This run uses the IHP SG13G2 PDK with a modified .lib file. The gates' delay, capacitance and power values were changed, so the results differ from those of the original IHP SG13G2. The other PDK files (.lef, .gds, wire RC) are unchanged.

File: src/rtl/alu_sched_if.sv
// Request, ALU and response signals of the alu_sched scheduler.
// The slave modport is the scheduler; master is the requester/ALU/consumer side.
interface alu_sched_if;
    logic       req0_valid;
    logic       req0_ready;
    logic [4:0] req0_a;
    logic [4:0] req0_b;
    logic [1:0] req0_op;
    logic       req1_valid;
    logic       req1_ready;
    logic [4:0] req1_a;
    logic [4:0] req1_b;
    logic [1:0] req1_op;
    logic [4:0] alu_num1;
    logic [4:0] alu_num2;
    logic [1:0] alu_operation;
    logic [4:0] alu_out;
    logic       rsp_valid;
    logic       rsp_ready;
    logic [4:0] rsp_data;
    logic       rsp_id;
    logic       busy;

    modport master (
        output req0_valid, req0_a, req0_b, req0_op,
        output req1_valid, req1_a, req1_b, req1_op,
        output alu_out, rsp_ready,
        input  req0_ready, req1_ready,
        input  alu_num1, alu_num2, alu_operation,
        input  rsp_valid, rsp_data, rsp_id, busy
    );

    modport slave (
        input  req0_valid, req0_a, req0_b, req0_op,
        input  req1_valid, req1_a, req1_b, req1_op,
        input  alu_out, rsp_ready,
        output req0_ready, req1_ready,
        output alu_num1, alu_num2, alu_operation,
        output rsp_valid, rsp_data, rsp_id, busy
    );
endinterface

File: src/rtl/alu_sched.sv
// Two-requester scheduler for a shared combinational 5-bit ALU (IDLE -> EXEC -> RESP).
// Define ALU_SCHED_RR_EN for round-robin arbitration; default is fixed priority to requester 0.
module alu_sched (
    input  logic        clk,
    input  logic        rst_n,
    alu_sched_if.slave  bus
);
    localparam logic [1:0] IDLE = 2'd0;
    localparam logic [1:0] EXEC = 2'd1;
    localparam logic [1:0] RESP = 2'd2;

    logic [1:0] state;
    logic [4:0] num1;
    logic [4:0] num2;
    logic [1:0] op;
    logic       gnt_id;
    logic [4:0] data;
    logic       id;
    logic       grant;
    logic       accept;

`ifdef ALU_SCHED_RR_EN
    logic ptr;

    // ptr names the requester that wins a tie; a lone requester always wins
    always_comb begin
        if (bus.req0_valid && bus.req1_valid) grant = ptr;
        else                                  grant = bus.req1_valid;
    end

    always_ff @(posedge clk) begin
        if (!rst_n)      ptr <= 1'b0;
        else if (accept) ptr <= ~grant;
    end
`else
    always_comb grant = bus.req1_valid && !bus.req0_valid;
`endif

    always_comb begin
        bus.req0_ready = rst_n && (state == IDLE) && bus.req0_valid && !grant;
        bus.req1_ready = rst_n && (state == IDLE) && bus.req1_valid && grant;
    end

    assign accept = bus.req0_ready || bus.req1_ready;

    always_ff @(posedge clk) begin
        if (!rst_n) begin
            state  <= IDLE;
            num1   <= '0;
            num2   <= '0;
            op     <= '0;
            gnt_id <= 1'b0;
            data   <= '0;
            id     <= 1'b0;
        end else begin
            case (state)
                IDLE: if (accept) begin
                    num1   <= grant ? bus.req1_a  : bus.req0_a;
                    num2   <= grant ? bus.req1_b  : bus.req0_b;
                    op     <= grant ? bus.req1_op : bus.req0_op;
                    gnt_id <= grant;
                    state  <= EXEC;
                end
                EXEC: begin
                    data  <= bus.alu_out;
                    id    <= gnt_id;
                    state <= RESP;
                end
                RESP: if (bus.rsp_ready) state <= IDLE;
                default: state <= IDLE;
            endcase
        end
    end

    assign bus.alu_num1      = num1;
    assign bus.alu_num2      = num2;
    assign bus.alu_operation = op;
    assign bus.rsp_valid     = (state == RESP);
    assign bus.rsp_data      = data;
    assign bus.rsp_id        = id;
    assign bus.busy          = (state != IDLE);
endmodule

File: src/flat_wrapper.sv
// flat-port wrapper written by rule: the top's interface ports become plain ports
module alu_sched_flat 
  (clk, rst_n, bus_req0_valid, bus_req0_a, bus_req0_b, bus_req0_op, bus_req1_valid, bus_req1_a, bus_req1_b, bus_req1_op, bus_alu_out, bus_rsp_ready, bus_req0_ready, bus_req1_ready, bus_alu_num1, bus_alu_num2, bus_alu_operation, bus_rsp_valid, bus_rsp_data, bus_rsp_id, bus_busy);
  alu_sched_if bus_i ();
  input  logic clk;
  input  logic rst_n;
  input wire logic [$bits(bus_i.req0_valid)-1:0] bus_req0_valid;
  input wire logic [$bits(bus_i.req0_a)-1:0] bus_req0_a;
  input wire logic [$bits(bus_i.req0_b)-1:0] bus_req0_b;
  input wire logic [$bits(bus_i.req0_op)-1:0] bus_req0_op;
  input wire logic [$bits(bus_i.req1_valid)-1:0] bus_req1_valid;
  input wire logic [$bits(bus_i.req1_a)-1:0] bus_req1_a;
  input wire logic [$bits(bus_i.req1_b)-1:0] bus_req1_b;
  input wire logic [$bits(bus_i.req1_op)-1:0] bus_req1_op;
  input wire logic [$bits(bus_i.alu_out)-1:0] bus_alu_out;
  input wire logic [$bits(bus_i.rsp_ready)-1:0] bus_rsp_ready;
  output wire logic [$bits(bus_i.req0_ready)-1:0] bus_req0_ready;
  output wire logic [$bits(bus_i.req1_ready)-1:0] bus_req1_ready;
  output wire logic [$bits(bus_i.alu_num1)-1:0] bus_alu_num1;
  output wire logic [$bits(bus_i.alu_num2)-1:0] bus_alu_num2;
  output wire logic [$bits(bus_i.alu_operation)-1:0] bus_alu_operation;
  output wire logic [$bits(bus_i.rsp_valid)-1:0] bus_rsp_valid;
  output wire logic [$bits(bus_i.rsp_data)-1:0] bus_rsp_data;
  output wire logic [$bits(bus_i.rsp_id)-1:0] bus_rsp_id;
  output wire logic [$bits(bus_i.busy)-1:0] bus_busy;
  assign bus_i.req0_valid = bus_req0_valid;
  assign bus_i.req0_a = bus_req0_a;
  assign bus_i.req0_b = bus_req0_b;
  assign bus_i.req0_op = bus_req0_op;
  assign bus_i.req1_valid = bus_req1_valid;
  assign bus_i.req1_a = bus_req1_a;
  assign bus_i.req1_b = bus_req1_b;
  assign bus_i.req1_op = bus_req1_op;
  assign bus_i.alu_out = bus_alu_out;
  assign bus_i.rsp_ready = bus_rsp_ready;
  assign bus_req0_ready = bus_i.req0_ready;
  assign bus_req1_ready = bus_i.req1_ready;
  assign bus_alu_num1 = bus_i.alu_num1;
  assign bus_alu_num2 = bus_i.alu_num2;
  assign bus_alu_operation = bus_i.alu_operation;
  assign bus_rsp_valid = bus_i.rsp_valid;
  assign bus_rsp_data = bus_i.rsp_data;
  assign bus_rsp_id = bus_i.rsp_id;
  assign bus_busy = bus_i.busy;
  alu_sched u_core (.clk(clk), .rst_n(rst_n), .bus(bus_i));
endmodule
File: config.mk
export PLATFORM = ihp-sg13g2
export DESIGN_NAME = alu_sched_flat
export DESIGN_NICKNAME = d
export VERILOG_FILES = /design/src/rtl/alu_sched_if.sv /design/src/rtl/alu_sched.sv /design/src/flat_wrapper.sv
export SDC_FILE = /design/constraint.sdc
export NUM_CORES = 1
export LEC_CHECK = 0
export BUFFER_PORTS_ARGS = -buffer_cell sg13g2_buf_2
export CORE_MARGIN = 25
export CORE_UTILIZATION = 51
export CTS_CLUSTER_SIZE = 4
export DETAILED_ROUTE_END_ITERATION = 10
export GPL_TIMING_DRIVEN = 0
export LIB_FILES = /design/modified/sg13g2_stdcell_typ_1p20V_25C.lib
export PLACE_DENSITY = 0.84
export SLEW_MARGIN = 20
export SYNTH_ARGS = -nofsm -noshare
export SYNTH_HDL_FRONTEND = slang
export SYNTH_SLANG_ARGS = --single-unit
export TNS_END_PERCENT = 1
File: constraint.sdc
create_clock -name clk -period 3.7 [get_ports clk]
set_clock_uncertainty 0.15 [all_clocks]
set_input_delay 0.185 -clock clk [delete_from_list [all_inputs] [get_ports clk]]
set_output_delay 0.185 -clock clk [all_outputs]
set_load 0.01 [all_outputs]
File: ihp-sg13g2_excerpts/config.mk
# Excerpt of ihp-sg13g2/config.mk
# The design's config.mk overrides what is set with ?=.
export DONT_USE_CELLS += \
sg13g2_lgcp_1 \
sg13g2_sighold \
sg13g2_slgcp_1 \
sg13g2_dfrbp_2
export IO_PLACER_V ?= Metal2
export IO_PLACER_H ?= Metal3
export CORE_MARGIN ?= 17.5
export PLACE_DENSITY ?= 0.65
export MIN_ROUTING_LAYER    ?= Metal2
export MAX_ROUTING_LAYER    ?= Metal5
File: ihp-sg13g2_excerpts/tech.lef
# Excerpt of ihp-sg13g2/lef/sg13g2_tech.lef
LAYER Metal1
  TYPE ROUTING ;
  DIRECTION HORIZONTAL ;
  PITCH 0.42 ;
  WIDTH 0.16 ;
END Metal1
LAYER Metal2
  TYPE ROUTING ;
  DIRECTION VERTICAL ;
  PITCH 0.48 ;
  WIDTH 0.20 ;
END Metal2
LAYER Metal3
  TYPE ROUTING ;
  DIRECTION HORIZONTAL ;
  PITCH 0.42 ;
  WIDTH 0.20 ;
END Metal3
LAYER Metal4
  TYPE ROUTING ;
  DIRECTION VERTICAL ;
  PITCH 0.48 ;
  WIDTH 0.20 ;
END Metal4
LAYER Metal5
  TYPE ROUTING ;
  DIRECTION HORIZONTAL ;
  PITCH 0.42 ;
  WIDTH 0.20 ;
END Metal5
# Excerpt of ihp-sg13g2/lef/sg13g2_stdcell.lef
SITE CoreSite
  CLASS CORE ;
  SIZE 0.48 BY 3.78 ;
END CoreSite
File: ihp-sg13g2_excerpts/setRC.tcl
# Excerpt of ihp-sg13g2/setRC.tcl
# Resistance in kohm and capacitance in pF, per um of wire. Final timing uses extracted values instead.
set_layer_rc -layer Metal2 -resistance 2.53519E-03 -capacitance 1.69121E-04
set_layer_rc -layer Metal3 -resistance 1.54329E-03 -capacitance 1.82832E-04
set_layer_rc -layer Metal4 -resistance 6.31424E-04 -capacitance 1.66454E-04
set_layer_rc -layer Metal5 -resistance 6.84051E-04 -capacitance 8.57431E-05
set_wire_rc -signal -resistance 2.07259E-03 -capacitance 1.73072E-04
set_wire_rc -clock -resistance 2.48603E-03 -capacitance 1.44812E-04
File: ihp-sg13g2_excerpts/modified/cells.lib
/* modified .lib: these are not the original PDK's values */
/* Excerpt of the modified library that the flow read. It holds, for a selection of cell families,
   the type with the most instances after synthesis (run 1). Some cells of the worst setup path
   after synthesis (run 1) are included. Delay tables are given for some arcs of that path, cut to
   the rows and columns near its slews and loads. Where several tables fit an arc's edges, the
   slowest sets its delay; tables that set no delay on this path are left out. The other tables are
   samples, cut to their first index points. Other cells, attributes and tables are omitted. */
/* /design/modified/sg13g2_stdcell_typ_1p20V_25C.lib (modified) */
library (sg13g2_stdcell_typ_1p20V_25C) {
  delay_model : table_lookup;
  capacitive_load_unit (1,pf);
  leakage_power_unit : "1pW";
  time_unit : "1ns";
  voltage_unit : "1V";
  input_threshold_pct_fall : 50;
  input_threshold_pct_rise : 50;
  nom_voltage : 1.2;
  output_threshold_pct_fall : 50;
  output_threshold_pct_rise : 50;
  slew_lower_threshold_pct_fall : 20;
  slew_lower_threshold_pct_rise : 20;
  slew_upper_threshold_pct_fall : 80;
  slew_upper_threshold_pct_rise : 80;
  power_lut_template (POWER_7x7ds1) {
    variable_1 : input_transition_time;
    variable_2 : total_output_net_capacitance;
  }
  lu_table_template (TIMING_DELAY_7x7ds1) {
    variable_1 : input_net_transition;
    variable_2 : total_output_net_capacitance;
  }
  power_lut_template (passive_POWER_7x1ds1) {
    variable_1 : input_transition_time;
  }
  cell (sg13g2_a21oi_1) {
    area : 9.072;
    cell_leakage_power : 131.649;
    pin (Y) {
      direction : "output";
      function : "!((A1*A2)+B1)";
      timing () {
        related_pin : "A1";
        timing_sense : negative_unate;
        timing_type : combinational;
        cell_rise (TIMING_DELAY_7x7ds1) {
          index_1 ("0.0186, 0.0966");
          index_2 ("0.001, 0.0234");
          values ( \
            "0.087253, 0.332388", \
            "0.135125, 0.392761" \
          );
        }
      }
    }
    pin (A1) {
      direction : "input";
      capacitance : 0.00349615;
    }
    pin (A2) {
      direction : "input";
      capacitance : 0.00353741;
    }
    pin (B1) {
      direction : "input";
      capacitance : 0.00333882;
    }
  }
  cell (sg13g2_and2_1) {
    area : 9.072;
    cell_leakage_power : 156.875;
    pin (X) {
      direction : "output";
      function : "(A*B)";
      timing () {
        related_pin : "B";
        timing_sense : positive_unate;
        timing_type : combinational;
        cell_fall (TIMING_DELAY_7x7ds1) {
          index_1 ("0.0186, 0.0966");
          index_2 ("0.001, 0.0234, 0.039");
          values ( \
            "0.115516, 0.221774, 0.287674", \
            "0.183048, 0.291432, 0.357602" \
          );
        }
      }
      internal_power () {
        related_pin : "B";
        rise_power (POWER_7x7ds1) {
          index_1 ("0.0186, 0.0966");
          index_2 ("0.001, 0.0234, 0.039");
          values ( \
            "0.00540347, 0.00568177, 0.0056834", \
            "0.00523299, 0.00548213, 0.00554874" \
          );
        }
      }
    }
    pin (A) {
      direction : "input";
      capacitance : 0.00274596;
    }
    pin (B) {
      direction : "input";
      capacitance : 0.00273901;
    }
  }
  cell (sg13g2_buf_1) {
    area : 7.2576;
    cell_leakage_power : 80.5314;
    pin (X) {
      direction : "output";
      function : "A";
    }
    pin (A) {
      direction : "input";
      capacitance : 0.0026708;
    }
  }
  cell (sg13g2_buf_8) {
    area : 23.5872;
    pin (X) {
      direction : "output";
      function : "A";
      timing () {
        related_pin : "A";
        timing_sense : positive_unate;
        timing_type : combinational;
        cell_rise (TIMING_DELAY_7x7ds1) {
          index_1 ("0.0966, 0.174, 0.3294, 0.6408");
          index_2 ("0.001, 0.1872");
          values ( \
            "0.10211, 0.182788", \
            "0.128921, 0.211739", \
            "0.16769, 0.255373", \
            "0.221144, 0.319242" \
          );
        }
      }
    }
    pin (A) {
      direction : "input";
      capacitance : 0.0101076;
    }
  }
  cell (sg13g2_dfrbpq_1) {
    area : 48.9888;
    cell_leakage_power : 444.149;
    pin (Q) {
      direction : "output";
      function : "IQ";
      timing () {
        related_pin : "CLK";
        timing_sense : non_unate;
        timing_type : rising_edge;
        cell_rise (TIMING_DELAY_7x7ds1) {
          index_1 ("0.0186, 0.0966");
          index_2 ("0.001, 0.0234, 0.039");
          values ( \
            "0.226652, 0.321256, 0.384064", \
            "0.28113, 0.376568, 0.439544" \
          );
        }
      }
    }
    pin (CLK) {
      direction : "input";
      capacitance : 0.00340671;
      internal_power () {
        rise_power (passive_POWER_7x1ds1) {
          index_1 ("0.0186, 0.0966, 0.174");
          values ( \
            "0.0079537, 0.00767556, 0.00769457" \
          );
        }
      }
    }
    pin (D) {
      direction : "input";
      capacitance : 0.00174613;
    }
    pin (RESET_B) {
      direction : "input";
      capacitance : 0.00625659;
    }
    ff (IQ,IQN) {
      clear : "RESET_B'";
      clocked_on : "CLK";
      next_state : "D";
    }
  }
  cell (sg13g2_inv_1) {
    area : 5.4432;
    cell_leakage_power : 62.3732;
    pin (Y) {
      direction : "output";
      function : "!(A)";
      timing () {
        related_pin : "A";
        timing_sense : negative_unate;
        timing_type : combinational;
        cell_rise (TIMING_DELAY_7x7ds1) {
          index_1 ("0.0186, 0.0966, 0.174");
          index_2 ("0.001, 0.0234, 0.039");
          values ( \
            "0.0289962, 0.119705, 0.180673", \
            "0.0561651, 0.179604, 0.243002", \
            "0.0697376, 0.227052, 0.297844" \
          );
        }
      }
    }
    pin (A) {
      direction : "input";
      capacitance : 0.00263805;
    }
  }
  cell (sg13g2_mux2_1) {
    area : 18.144;
    cell_leakage_power : 192.144;
    pin (X) {
      direction : "output";
      function : "(!S*A0)+(S*A1)";
      timing () {
        related_pin : "A0";
        timing_sense : positive_unate;
        timing_type : combinational;
        cell_fall (TIMING_DELAY_7x7ds1) {
          index_1 ("0.0186, 0.0966");
          index_2 ("0.001, 0.0234");
          values ( \
            "0.1623, 0.286599", \
            "0.215068, 0.341188" \
          );
        }
      }
      timing () {
        related_pin : "S";
        timing_sense : negative_unate;
        timing_type : combinational;
        when : "(A0 * !A1)";
        cell_fall (TIMING_DELAY_7x7ds1) {
          index_1 ("0.0186, 0.0966");
          index_2 ("0.001, 0.0234");
          values ( \
            "0.231474, 0.341822", \
            "0.287227, 0.397455" \
          );
        }
      }
      internal_power () {
        related_pin : "S";
        rise_power (POWER_7x7ds1) {
          index_1 ("0.0186, 0.0966");
          index_2 ("0.001, 0.0234");
          values ( \
            "0.00535529, 0.00557985", \
            "0.0053014, 0.00551457" \
          );
        }
      }
    }
    pin (A0) {
      direction : "input";
      capacitance : 0.00261372;
    }
    pin (A1) {
      direction : "input";
      capacitance : 0.00271153;
    }
    pin (S) {
      direction : "input";
      capacitance : 0.00474729;
    }
  }
  cell (sg13g2_nand2b_1) {
    area : 9.072;
    cell_leakage_power : 155.628;
    pin (Y) {
      direction : "output";
      function : "!(!A_N*B)";
      timing () {
        related_pin : "A_N";
        timing_sense : positive_unate;
        timing_type : combinational;
        cell_rise (TIMING_DELAY_7x7ds1) {
          index_1 ("0.0186, 0.0966, 0.174");
          index_2 ("0.001, 0.0234, 0.039");
          values ( \
            "0.072405, 0.163413, 0.223907", \
            "0.118763, 0.210564, 0.271318", \
            "0.148, 0.240641, 0.301299" \
          );
        }
      }
    }
    pin (A_N) {
      direction : "input";
      capacitance : 0.00221976;
    }
    pin (B) {
      direction : "input";
      capacitance : 0.00299512;
    }
  }
  cell (sg13g2_nor2b_1) {
    area : 9.072;
    cell_leakage_power : 169.335;
    pin (Y) {
      direction : "output";
      function : "!(A+!B_N)";
    }
    pin (A) {
      direction : "input";
      capacitance : 0.00248496;
    }
    pin (B_N) {
      direction : "input";
      capacitance : 0.00192604;
    }
  }
  cell (sg13g2_nor2b_2) {
    area : 12.7008;
    pin (Y) {
      direction : "output";
      function : "!(A+!B_N)";
      timing () {
        related_pin : "B_N";
        timing_sense : positive_unate;
        timing_type : combinational;
        cell_rise (TIMING_DELAY_7x7ds1) {
          index_1 ("0.0186, 0.0966");
          index_2 ("0.001, 0.0468");
          values ( \
            "0.124121, 0.338092", \
            "0.184203, 0.398361" \
          );
        }
      }
    }
    pin (A) {
      direction : "input";
      capacitance : 0.0048209;
    }
    pin (B_N) {
      direction : "input";
      capacitance : 0.0022784;
    }
  }
  cell (sg13g2_o21ai_1) {
    area : 9.072;
    cell_leakage_power : 98.7792;
    pin (Y) {
      direction : "output";
      function : "!((A1+A2)*B1)";
      timing () {
        related_pin : "A1";
        timing_sense : negative_unate;
        timing_type : combinational;
        cell_rise (TIMING_DELAY_7x7ds1) {
          index_1 ("0.0186, 0.0966");
          index_2 ("0.001, 0.0234, 0.039");
          values ( \
            "0.0728572, 0.243753, 0.360773", \
            "0.10393, 0.279075, 0.396402" \
          );
        }
      }
    }
    pin (A1) {
      direction : "input";
      capacitance : 0.00343898;
    }
    pin (A2) {
      direction : "input";
      capacitance : 0.00340741;
    }
    pin (B1) {
      direction : "input";
      capacitance : 0.00327382;
    }
  }
  cell (sg13g2_or2_2) {
    area : 10.8864;
    cell_leakage_power : 233.685;
    pin (X) {
      direction : "output";
      function : "(A+B)";
      timing () {
        related_pin : "A";
        timing_sense : positive_unate;
        timing_type : combinational;
        cell_rise (TIMING_DELAY_7x7ds1) {
          index_1 ("0.0186, 0.0966, 0.174");
          index_2 ("0.001, 0.0468, 0.078");
          values ( \
            "0.0672432, 0.139569, 0.183659", \
            "0.109203, 0.182305, 0.226378", \
            "0.137867, 0.213133, 0.257134" \
          );
        }
      }
    }
    pin (A) {
      direction : "input";
      capacitance : 0.00294731;
    }
    pin (B) {
      direction : "input";
      capacitance : 0.00274036;
    }
  }
  cell (sg13g2_tiehi) {
    area : 7.2576;
    cell_leakage_power : 66.1954;
    pin (L_HI) {
      direction : "output";
      function : "1";
    }
  }
}
# results with the modified .lib
Use of the excerpt's cells after synthesis (run 1)

Cells by type:

| cell                         | number | area of all instances (µm²) |
|---|---|---|
| mux2_1                       | 27     | 489.9 |
| dfrbpq_1                     | 21     | 1028.8 |
| and2_1                       | 18     | 163.3 |
| inv_1                        | 5      | 27.2 |
| buf_1                        | 3      | 21.8 |
| buf_8                        | 2      | 47.2 |
| a21oi_1                      | 2      | 18.1 |
| nor2b_1                      | 2      | 18.1 |
| nor2b_2                      | 1      | 12.7 |
| or2_2                        | 1      | 10.9 |
| nand2b_1                     | 1      | 9.1 |
| o21ai_1                      | 1      | 9.1 |
| tiehi                        | 1      | 7.3 |
| types not in the excerpt (6) | 9      | 121.6 |
| total                        | 94     | 1985.0 |

Slew, load and delay along the worst setup path after synthesis (run 1)

No wires, ideal clock.

Path kind: input port to flip-flop
Input arrival: 0.1850 ns

Arc by arc:

| cell    | pins   | edges      | input transition (ns) | load (pF) | arc delay (ns) |
|---|---|---|---|---|---|
| nor2b_2 | B_N->Y | rise->rise | 0.0000                | 0.0246    | 0.2202 |
| buf_8   | A->X   | rise->rise | 0.1865                | 0.0459    | 0.1521 |
| mux2_1  | S->X   | rise->fall | 0.0470                | 0.0026    | 0.2595 |
| mux2_1  | A0->X  | fall->fall | 0.0561                | 0.0027    | 0.1970 |
| and2_1  | B->X   | fall->fall | 0.0592                | 0.0018    | 0.1543 |

Data arrival time: 1.1681 ns
Required time: 3.3703 ns
Slack: 2.2022 ns

# results with the modified .lib
==> results of run 1 <==
[through the flow]
stage	util	cells	power (uW)	instance area, sq um
after floorplan	-	114	281	2130
after global routing	0.729	181	412	2730
after CTS	0.729	181	392	2730
after detailed placement	0.710	173	309	2660
after global placement	0.702	169	305	2630
final	0.729	181	390	2730
[area by class of cell]
type,count,area share
Sequential cell,21,0.377
Multi-Input combinational cell,61,0.309
Timing Repair Buffer,59,0.193
Tie cell,21,0.0558
Buffer,6,0.0286
Clock buffer,8,0.0266
Inverter,5,0.00997
[power by group through the flow]
stage | Clock [uW] | Sequential, uW | Combinational (uW)
floorplan | 0 | 244 | 36.9
global placement | 0 | 242 | 63.1
detailed placement | 0 | 243 | 66.5
CTS | 87.2 | 238 | 67.0
global route | 99.1 | 238 | 74.2
finish | 85.9 | 238 | 66.3
[layout by cell type, fill, tap and decap left out]
cell,instances
buf_1,7
nor2_2,1
nor2b_2,1
and3_1,2
nor2b_1,2
or2_2,1
o21ai_1,1
buf_2,64
dfrbpq_1,21
mux2_1,27
nand2b_1,1
nand3_1,1
inv_1,5
a21oi_1,2
tiehi,21
mux2_2,3
nor2_1,1
and2_1,18
buf_8,2
[sequential cells by signal, indices dropped and copies added (netlist names)]
register and flops:
u_core.bus.rsp_data 5, u_core.bus.alu_operation 2, u_core.bus.alu_num2 5, u_core.gnt_id 1
u_core.state 2, u_core.bus.rsp_id 1, u_core.bus.alu_num1 5
[worst paths after layout]
path	from	end	slack (ns)	cells after the start
setup / recovery	u_core.state[0]	u_core.bus.alu_num1[1]	1.78	7
hold / removal	bus_req1_valid	u_core.gnt_id	0.12	3
setup reg to reg	u_core.state[0]	u_core.bus.alu_num1[1]	1.78	7
hold reg to reg	u_core.gnt_id	u_core.gnt_id	0.35	2
[cell families after synthesis]
logic type / Yosys count / share of synthesized area
compound gates: 3 / 0.0137
other cells: 1 / 0.00366
simple gates: 28 / 0.134
buf+inv: 11 / 0.0530
mux: 30 / 0.277
flops: 21 / 0.518
[worst max-delay path: stages (launching register included)]
cell and delay [ns]:
dfrbpq_1 0.31, nor2_2 0.18, nand3_1 0.16, buf_2 0.15, buf_8 0.10, buf_1 0.19, mux2_1 0.31, and2_1 0.19
[per-layer routing]
metal   vias up  part of all wire  wire length (um)
Metal5        -                 0                 0
Metal4        0             0.016                71
Metal3       13              0.38              1740
Metal2      349              0.60              2750
Metal1      481                 -                 -
==> metrics.md, run 1 <==
| Metric | Value |
|---|---|
| Status | completed |
| Hold buffer count at cts | 0 |
| H-tree levels | 2 |
| Cts repair resizes | 0 |
| Leakage | between 0.08 and 0.09 uW |
| CTS root buffer | buf_2 |
| Tapcells | 0 |
| CTS Buffer Depth | 2 |
| Pre-antenna DRT Iters | 4 |
| Synth top area cells | dfrbpq_1 (52%), mux2_1 (25%), and2_1 (8.2%), mux2_2 (3.0%), buf_8 (2.4%) |
| Cell taking the most area after synthesis | dfrbpq_1 |
| Slew of the pin with the lowest slew margin | around 0.26 ns |
| Layer with the highest usage | Metal2 |
| Final Slew Violations | 0 |
| Synth cell types | 19 |
| Detail Placement HPWL | 3910 um |
| MaxCap Viol Count | 0 |
| Gate power share | 0.170 |
| Total Routed Length | approximately 4600 um |
| Core area | roughly 3700 sq um |
| Initial DRC Count | 79 |
| Finish-stage setup viols | 0 |
| Global-route track usage on Metal3 | 0.0739 |
| Critical path type | flop to flop |
| Sequential cell area | approximately 1000 sq um |
| Syn_area_per_cell | approximately 21 sq um |
| Largest net degree at the start of global routing | 9 |
| Remaining global-route overflow | 0 |
| Initial antenna violation count | 0 |
| WL per Instance | 25.2 um |
| CP startpoint kind | flop |
| Pwr dens | 143 nW/um^2 |
| GP Congestion | 0.530 |
| Flop pwr share | 0.610 |
| First-pass GRT wire length | about 6900 um |
| FF+latch count, synth | 21 |
| P_sw | about 95 uW |
| Final worst path period share | 0.518 |
| Postcts setup bufs | 0 |
| Switch share | 0.244 |
| Commonest cells post-synth | mux2_1 (27), dfrbpq_1 (21), and2_1 (18) |
| Syn Inst Count | 94 |
| Slew headroom | 0.898 |
| Die ar. | 12600 sq um |
| Clock share of power | 0.220 |
| Die Span X | ~110 um |
| Final WS setup | approximately 1.8 ns |
| Post-synth top flop | dfrbpq_1 |
| Worst path arrival time | roughly 1.8 ns |
| TritonCTS Sinks | 21 |
| Chip height | 112 um |
| # fillers | 174 |
| Final hold vios | 0 |
| Vias in the first global route | just over 900 |
| Highest clock rate | 0.522 GHz |
| Gr usage total | 0.0532 |
| Area of the multi-input gates | 844 sq um |
| CP max FO | 8 |
| Warnings, synthesis | 1 |
| Via count | 843 |
| Max IR drop VDD | ~0.78 mV |
| Share of the synthesized area in the top cell type | 0.518 |
| Share of cells above drive strength 1 | 0.398 |
| Area of the mapped netlist | 1980 sq um |
| RSZ-0062 raised after global routing | false |
| Setup tns final | 0 ns |
| DRC viols | 0 |
| Final ANT Viol Nets | 0 |
| Most common cell in the netlist | mux2_1 |
| Clk slew on worst S/H paths | approximately 0.09 ns |
| Insertion delay to the later sink of the worst-skew pair | roughly 0.23 ns |
| Number of core rows | 16 |
| Number of I/O pins | 56 |
| Port Buf Inserts | between 50 and 60 |
| GR Util Metal2 | 0.148 |
| Period minus WS final | 1.92 ns |
| Diode count | 0 |
| Initial core utilization | 0.530 |
| Register area share after synthesis | 0.518 |
| CTS tree | done |
| Max-fanout violation count | 0 |
| Cell-internal power | between 200 and 300 uW |
| Grt Metal4 use | 0 |
| Pre-CTS WS | 1.70 ns |
| Crit end category | flop |
| Fin Hold WS | roughly 0.12 ns |
| Area grow syn2layout | 37.6% |
| Worst Path Required | between 3 and 4 ns |
| Total CTS buffers | 5 |
| Ratio of routed vias to standard cells | about 4.7 |
| Worst min path class | input pin to flop |
| Final net count | 214 |
Power figures use the tool's default switching activity.
==> run 2: changes to the inputs <==
--- a/config.mk
+++ b/config.mk
@@ -5,14 +5,15 @@
 export SDC_FILE = /design/constraint.sdc
 export NUM_CORES = 1
 export LEC_CHECK = 0
+export ABC_AREA = 1
 export BUFFER_PORTS_ARGS = -buffer_cell sg13g2_buf_2
 export CORE_MARGIN = 25
-export CORE_UTILIZATION = 51
+export CORE_UTILIZATION = 49
 export CTS_CLUSTER_SIZE = 4
 export DETAILED_ROUTE_END_ITERATION = 10
 export GPL_TIMING_DRIVEN = 0
 export LIB_FILES = /design/modified/sg13g2_stdcell_typ_1p20V_25C.lib
-export PLACE_DENSITY = 0.84
+export PLACE_DENSITY = 0.79
 export SLEW_MARGIN = 20
 export SYNTH_ARGS = -nofsm -noshare
 export SYNTH_HDL_FRONTEND = slang
==> constraint.sdc (replaced) <==
create_clock -name clk -period 1.9 [get_ports clk]
set_clock_uncertainty 0.15 [all_clocks]
set_input_delay 0.095 -clock clk [delete_from_list [all_inputs] [get_ports clk]]
set_output_delay 0.095 -clock clk [all_outputs]
set_load 0.01 [all_outputs]
# results with the modified .lib
==> run 2 against run 1 <==
  * Final cell count grew 36%
  * Sequential power rose by 99%
  * Routed wire length up 11%
  * Maximum frequency grew 16%
  * Non-clock buffer count up 11
  * Critical path type unchanged
  * Largest power group unchanged
==> metrics.md, run 2 <==
| Metric | Value |
|---|---|
| Status | completed |
| Final Slew Violations | 0 (unchanged) |
| Synth cell types | 19 (unchanged) |
| # fillers | 216 (+24%) |
| Diode count | 0 (unchanged) |
| Slowest cell on crit path | dfrbpq_1 |
| Slew of the pin with the lowest slew margin | 0.260 ns (+0.00307 ns) |
| Most common cell in the netlist | inv_1 |
| Warnings, synthesis | 1 (unchanged) |
| Most common cell after layout, fill and taps aside | buf_2 |
| Max-fanout violation count | 0 (unchanged) |
| Worst path max stage delay | 0.33 ns (+0.02 ns) |
| Post-synth top flop | dfrbpq_1 |
| Final WS setup | 0.242 ns (-1.54 ns) |
| Slew headroom | 0.896 (-0.00122) |
| Ratio of routed vias to standard cells | 4.66 (about the same) |
| Pre-antenna DRT Iters | 4 (unchanged) |
| Final ANT Viol Nets | 0 (unchanged) |
| Remaining global-route overflow | 0 (unchanged) |
| GR Util Metal2 | 0.131 (-0.0173) |
| Setup tns final | 0 ns (unchanged) |
| DRC viols | 0 (unchanged) |
| Critical path type | flop to flop |
| Worst Path Required | 1.82 ns (-1.79 ns) |
| Grt Metal4 use | 0 (unchanged) |
| Finish-stage setup viols | 0 (unchanged) |
| CP startpoint kind | flop |
| Placed Area | 2840 sq um (+7.0%) |
| Largest net degree at the start of global routing | 9 (unchanged) |
| Crit end category | flop |
| Share of cells above drive strength 1 | 0.356 (-0.0415) |
| Placed insts | 233 (+35%) |
| First-pass GRT wire length | 7900 um (+15%) |
| TritonCTS Sinks | 21 (unchanged) |
| CTS tree | done |
| Period minus WS final | 1.66 ns (-0.257 ns) |
| Commonest cells post-synth | inv_1 (36), o21ai_1 (33), dfrbpq_1 (21) |
| Insertion delay to the later sink of the worst-skew pair | 0.23 ns (about the same) |
| Register area share after synthesis | 0.479 (-0.0394) |
| Highest clock rate | 0.603 GHz (+16%) |
| CP Cell Sequence | or2_2 -> nor2b_2 -> o21ai_1 -> buf_4 -> buf_16 -> buf_1 -> nand2_2 -> nor2b_2 |
| Total CTS buffers | 5 (unchanged) |
| WL per Instance | 20.6 um (-18%) |
| Pwr dens | 271 nW/um^2 (+90%) |
| Commonest cells after routing, fill and taps aside | buf_2 (65), inv_1 (36), o21ai_1 (33) |
| Share of the synthesized area in the top cell type | 0.479 (-0.0394) |
| Area grow syn2layout | 40.3% |
| Worst path arrival time | 1.58 ns (-0.25 ns) |
| CTS root buffer | buf_2 |
| Global-route track usage on Metal3 | 0.0874 (+0.0134) |
| Number of core rows | 17 (+1) |
| Core area | 4230 sq um (+13%) |
| Design area | 3010 sq um (+10%) |
| Initial antenna violation count | 0 (unchanged) |
| Vias in the first global route | 1194 (+28%) |
| Die Span X | 116 um (+3.4%) |
| Chip height | 116 um (+3.4%) |
| Via count | 1150 (+36%) |
| Total Routed Length | 5080 um (+11%) |
| Worst path most repeated cell | nor2b_2 |
| Cell taking the most area after synthesis | dfrbpq_1 |
| Detail Placement HPWL | 4200 um (+7.4%) |
| Worst min path class | input pin to flop |
| FF+latch count, synth | 21 (unchanged) |
| Final hold vios | 0 (unchanged) |
| Postcts setup bufs | 0 (unchanged) |
| Crit-path leading delay family | buffers and inverters |
| Synth top area cells | dfrbpq_1 (48%), o21ai_1 (14%), inv_1 (9.1%), nand2_1 (6.4%), nor2b_2 (4.7%) |
| Max IR drop VDD | 2.56 mV (+230%) |
| Layer with the highest usage | Metal2 |
| CTS Buffer Depth | 2 (unchanged) |
| H-tree levels | 2 (unchanged) |
| WP buf/inv | 3 (unchanged) |
| Clk slew on worst S/H paths | 0.08 ns (about the same) |
| Pre-CTS WS | 0.260 ns (-1.44 ns) |
| Die ar. | 13500 sq um (+6.9%) |
| Syn_area_per_cell | 14.2 sq um (-33%) |
| MaxCap Viol Count | 0 (unchanged) |
| Area of the mapped netlist | 2150 sq um (+8.2%) |
| Syn Inst Count | 151 (+61%) |
| Gr usage total | 0.0534 (+0.000154) |
| RSZ-0062 raised after global routing | false |
| Initial DRC Count | 42 (-47%) |
| CP max FO | 8 (unchanged) |
| Finished Layout Cells | 247 (+36%) |
| Tapcells | 0 (unchanged) |
| Port Buf Inserts | 55 (unchanged) |
| Initial core utilization | 0.508 (-0.0217) |
| Final worst path period share | 0.873 (+0.355) |
| Final net count | 280 (+31%) |
| GP Congestion | 0.528 (-0.32%) |
| Leakage | 0.0971 uW (+20%) |
| Number of I/O pins | 56 (unchanged) |
==> run 2: power breakdown <==
part	total (uW)	internal, uW	switching [uW]
combinational	175	77.9	97.0
sequential	474	462	12.0
clock	167	56.9	110
total	816	597	219
==> run 2: through the flow <==
| stage | hold slack (ns) | total power [uW] | utilization |
|---|---|---|---|
| 2_1_floorplan | 0.153 | 585 | - |
| 3_3_place_gp | 0.238 | 644 | 0.661 |
| 3_5_place_dp | 0.249 | 654 | 0.673 |
| 4_1_cts | 0.00124 | 825 | 0.709 |
| 5_1_grt | 0.0176 | 865 | 0.713 |
| 6_report | 0.0307 | 816 | 0.713 |
==> run 2: kinds of logic (layout without fill, tap and decap cells) <==
logic type,after synthesis,in the layout,share of synthesized area
compound gates,39,39,0.165
buf+inv,45,121,0.155
simple gates,45,45,0.198
other cells,1,21,0.00338
flops,21,21,0.479
==> run 2: repair_timing <==
action / 4_1_cts / 5_1_grt
gates resized for setup: 0 / 0
hold buffers: 5 / 1
hold endpoints to repair: 5 / 1
==> run 2: cell type report <==
type,instances,area (sq um),share of cell area
timing repair buffer,68,648,0.215
sequential,21,1030,0.341
tie,21,152,0.0506
inverter,37,203,0.0674
multi-input combinational,84,778,0.258
buffer,8,131,0.0433
clock buffer,8,72.6,0.0241
==> run 2: layer usage <==
| layer | share of wire | wire length (um) |
|---|---|---|
| Metal2 | 0.54 | 2720 |
| Metal3 | 0.45 | 2260 |
| Metal4 | 0.017 | 84 |
| Metal5 | 0.0024 | 12 |
==> run 2: tightest hold or removal path, stage by stage <==
cell	delay (ns)
buf_2	0.08
buf_1	0.10
o21ai_1	0.05
inv_1	0.04
==> run 2: path summary, 6_finish.rpt <==
path	from	to	slack, ns	cells after the start
hold / removal	rst_n	u_core.state[1]	0.03	4
setup / recovery	u_core.state[0]	u_core.bus.alu_num2[1]	0.24	8
hold reg to reg	u_core.bus.rsp_data[4]	u_core.bus.rsp_data[4]	0.34	2
setup reg to reg	u_core.state[0]	u_core.bus.alu_num2[1]	0.24	8
==> run 3: changes to the inputs <==
--- a/config.mk
+++ b/config.mk
@@ -8,12 +8,12 @@
 export ABC_AREA = 1
 export BUFFER_PORTS_ARGS = -buffer_cell sg13g2_buf_2
 export CORE_MARGIN = 25
-export CORE_UTILIZATION = 49
+export CORE_UTILIZATION = 50
+export CTS_BUF_LIST = sg13g2_buf_2
 export CTS_CLUSTER_SIZE = 4
 export DETAILED_ROUTE_END_ITERATION = 10
-export GPL_TIMING_DRIVEN = 0
 export LIB_FILES = /design/modified/sg13g2_stdcell_typ_1p20V_25C.lib
-export PLACE_DENSITY = 0.79
+export PLACE_DENSITY = 0.81
 export SLEW_MARGIN = 20
 export SYNTH_ARGS = -nofsm -noshare
 export SYNTH_HDL_FRONTEND = slang
# results with the modified .lib
==> run 3 against run 2 <==
  * Combinational power decreased by 9%
  * Hold slack lost 0.016 ns
  * Sequential power hardly changed
  * Register-to-register slack gained 0.04 ns
  * Via count shrank 1.0%
  * Maximum frequency grew 2.3%
  * Flip-flop and latch count unchanged
  * First-iteration DRC count rose to 3.0 times the previous value
  * Core utilization grew 2.0 points
  * Sequential share of layout area is 1.7 points higher
  * Clock power barely moved
==> metrics.md, run 3 (synthesis gave the netlist of run 2 again) <==
| Metric | Value |
|---|---|
| Largest net degree at the start of global routing | 9 (unchanged) |
| MaxCap Viol Count | 0 (unchanged) |
| DRC viols | 0 (unchanged) |
| Placed Area | 2730 sq um (-3.8%) |
| Postcts setup bufs | 0 (unchanged) |
| Hold depth | 3 (-1) |
| RSZ-0062 raised after global routing | false |
| Highest clock rate | 0.617 GHz (+2.3%) |
| Total CTS buffers | 5 (unchanged) |
| Final net count | 273 (-2.5%) |
| Ratio of routed vias to standard cells | 4.74 (+1.8%) |
| H-tree levels | 2 (unchanged) |
| Final Slew Violations | 0 (unchanged) |
| RR Startpoint | u_core.state[0] |
| Critical path type | flop to flop |
| Die ar. | 13400 sq um (-1.1%) |
| # fillers | 207 (-4.2%) |
| Via count | 1138 (-1.0%) |
| Max-fanout violation count | 0 (unchanged) |
| Slew of the pin with the lowest slew margin | 0.459 ns (+0.199 ns) |
| Leakage | 0.0819 uW (-16%) |
| Commonest cells after routing, fill and taps aside | buf_2 (63), inv_1 (36), o21ai_1 (33) |
| Reg2Reg Depth | 6 (-2) |
| Final hold vios | 0 (unchanged) |
| Initial core utilization | 0.548 (+0.0398) |
| Diode count | 0 (unchanged) |
| CP max FO | 8 (unchanged) |
| Cts repair resizes | 0 (unchanged) |
| Final worst path period share | 0.853 (-0.0198) |
| Detail Placement HPWL | 4190 um (-0.28%) |
| Grt Metal4 use | 0 (unchanged) |
| Total Routed Length | 4940 um (-2.8%) |
| GR Util Metal2 | 0.128 (-0.00345) |
| GP Congestion | 0.583 (+10%) |
| TritonCTS Sinks | 21 (unchanged) |
| FF-to-FF setup slack | 0.28 ns (+0.04 ns) |
| R2r endpoint | u_core.bus.alu_operation[1] |
| Tot Pwr | 800 uW (-1.9%) |
| Max IR drop VDD | 2.21 mV (-14%) |
| Pwr dens | 279 nW/um^2 (+2.9%) |
| Gr usage total | 0.0511 (-0.00232) |
| Slew headroom | 0.817 (-0.0794) |
| WL per Instance | 20.6 um (about the same) |
| Global-route track usage on Metal3 | 0.0817 (-0.00567) |
| Setup tns final | 0 ns (unchanged) |
| Design area | 2870 sq um (-4.7%) |
| Port Buf Inserts | 55 (unchanged) |
| Share of cells above drive strength 1 | 0.342 (-0.0146) |
| Die Span X | 116 um (-0.58%) |
| Remaining global-route overflow | 0 (unchanged) |
| Crit end category | flop |
| Pre-antenna DRT Iters | 4 (unchanged) |
| Number of core rows | 16 (-1) |
| Vias in the first global route | 1119 (-6.3%) |
| Hold EP | u_core.bus.rsp_data[1] |
| Worst Path Required | 1.79 ns (-0.03 ns) |
| Layer with the highest usage | Metal2 |
| Initial DRC Count | 126 (+200%) |
| CTS tree | done |
| Worst path arrival time | 1.51 ns (-0.07 ns) |
| Initial antenna violation count | 0 (unchanged) |
| Finish-stage setup viols | 0 (unchanged) |
| Hold Startpoint | bus_alu_out[1] |
| Period minus WS final | 1.62 ns (-0.0376 ns) |
| Hold buffer count at cts | 3 (-2) |
| Core area | 3920 sq um (-7.3%) |
| Final ANT Viol Nets | 0 (unchanged) |
| Chip height | 116 um (-0.58%) |
| Status | completed |
| Clk slew on worst S/H paths | 0.08 ns (about the same) |
| Most common cell after layout, fill and taps aside | buf_2 |
| First-pass GRT wire length | 7470 um (-5.5%) |
| Number of I/O pins | 56 (unchanged) |
| CP startpoint kind | flop |
| CTS Buffer Depth | 2 (unchanged) |
| Insertion delay to the later sink of the worst-skew pair | 0.23 ns (about the same) |
| Worst min path class | input pin to flop |
| Tapcells | 0 (unchanged) |
| Area grow syn2layout | 33.7% |
| CTS root buffer | buf_2 |
## run 3: report_power, final
part | switching [uW] | total [uW] | internal (uW)
Combinational | 92.7 | 159 | 66.7
Clock | 109 | 166 | 56.9
Sequential | 12.6 | 475 | 462
Total | 215 | 800 | 586
## run 3: layer usage
metal   wire (um)  up-vias
Metal5          0        -
Metal4         68        0
Metal3       2220       22
Metal2       2650      490
Metal1          -      626
## run 3: worst max path at each step
stage,start,endpoint,cells past startpoint
floorplan,u_core.state[0],u_core.bus.alu_num1[0],7
global placement,u_core.state[0],u_core.bus.alu_operation[1],6
detailed placement,u_core.state[0],u_core.bus.alu_operation[1],6
CTS,u_core.state[0],u_core.bus.alu_operation[1],6
global route,u_core.state[0],u_core.bus.alu_operation[1],6
finish,u_core.state[0],u_core.bus.alu_operation[1],6
## run 3: area by class of cell
cell class | instances | area [sq um] | area share
Tie cell | 21 | 152 | 0.0531
Inverter | 37 | 203 | 0.0708
Multi-Input combinational cell | 84 | 778 | 0.271
Sequential cell | 21 | 1030 | 0.358
Clock buffer | 8 | 72.6 | 0.0253
Timing Repair Buffer | 69 | 637 | 0.222
## run 3: critical path, cell delays in order (launching register included)
cell and delay, ns:
dfrbpq_1 0.31, or2_2 0.17, nor2b_2 0.09, o21ai_1 0.24, buf_1 0.23, nand2_1 0.08, nor2b_1 0.16
## run 3: through the flow
step	utilization	cells	hold slack, ns	setup WS (ns)
final	0.733	240	0.0147	0.280
after global routing	0.733	240	0.0178	0.0997
after CTS	0.729	239	0.00115	0.267
after detailed placement	0.698	228	0.240	0.314
after global placement	0.698	228	0.231	0.403
after floorplan	-	171	0.153	0.623
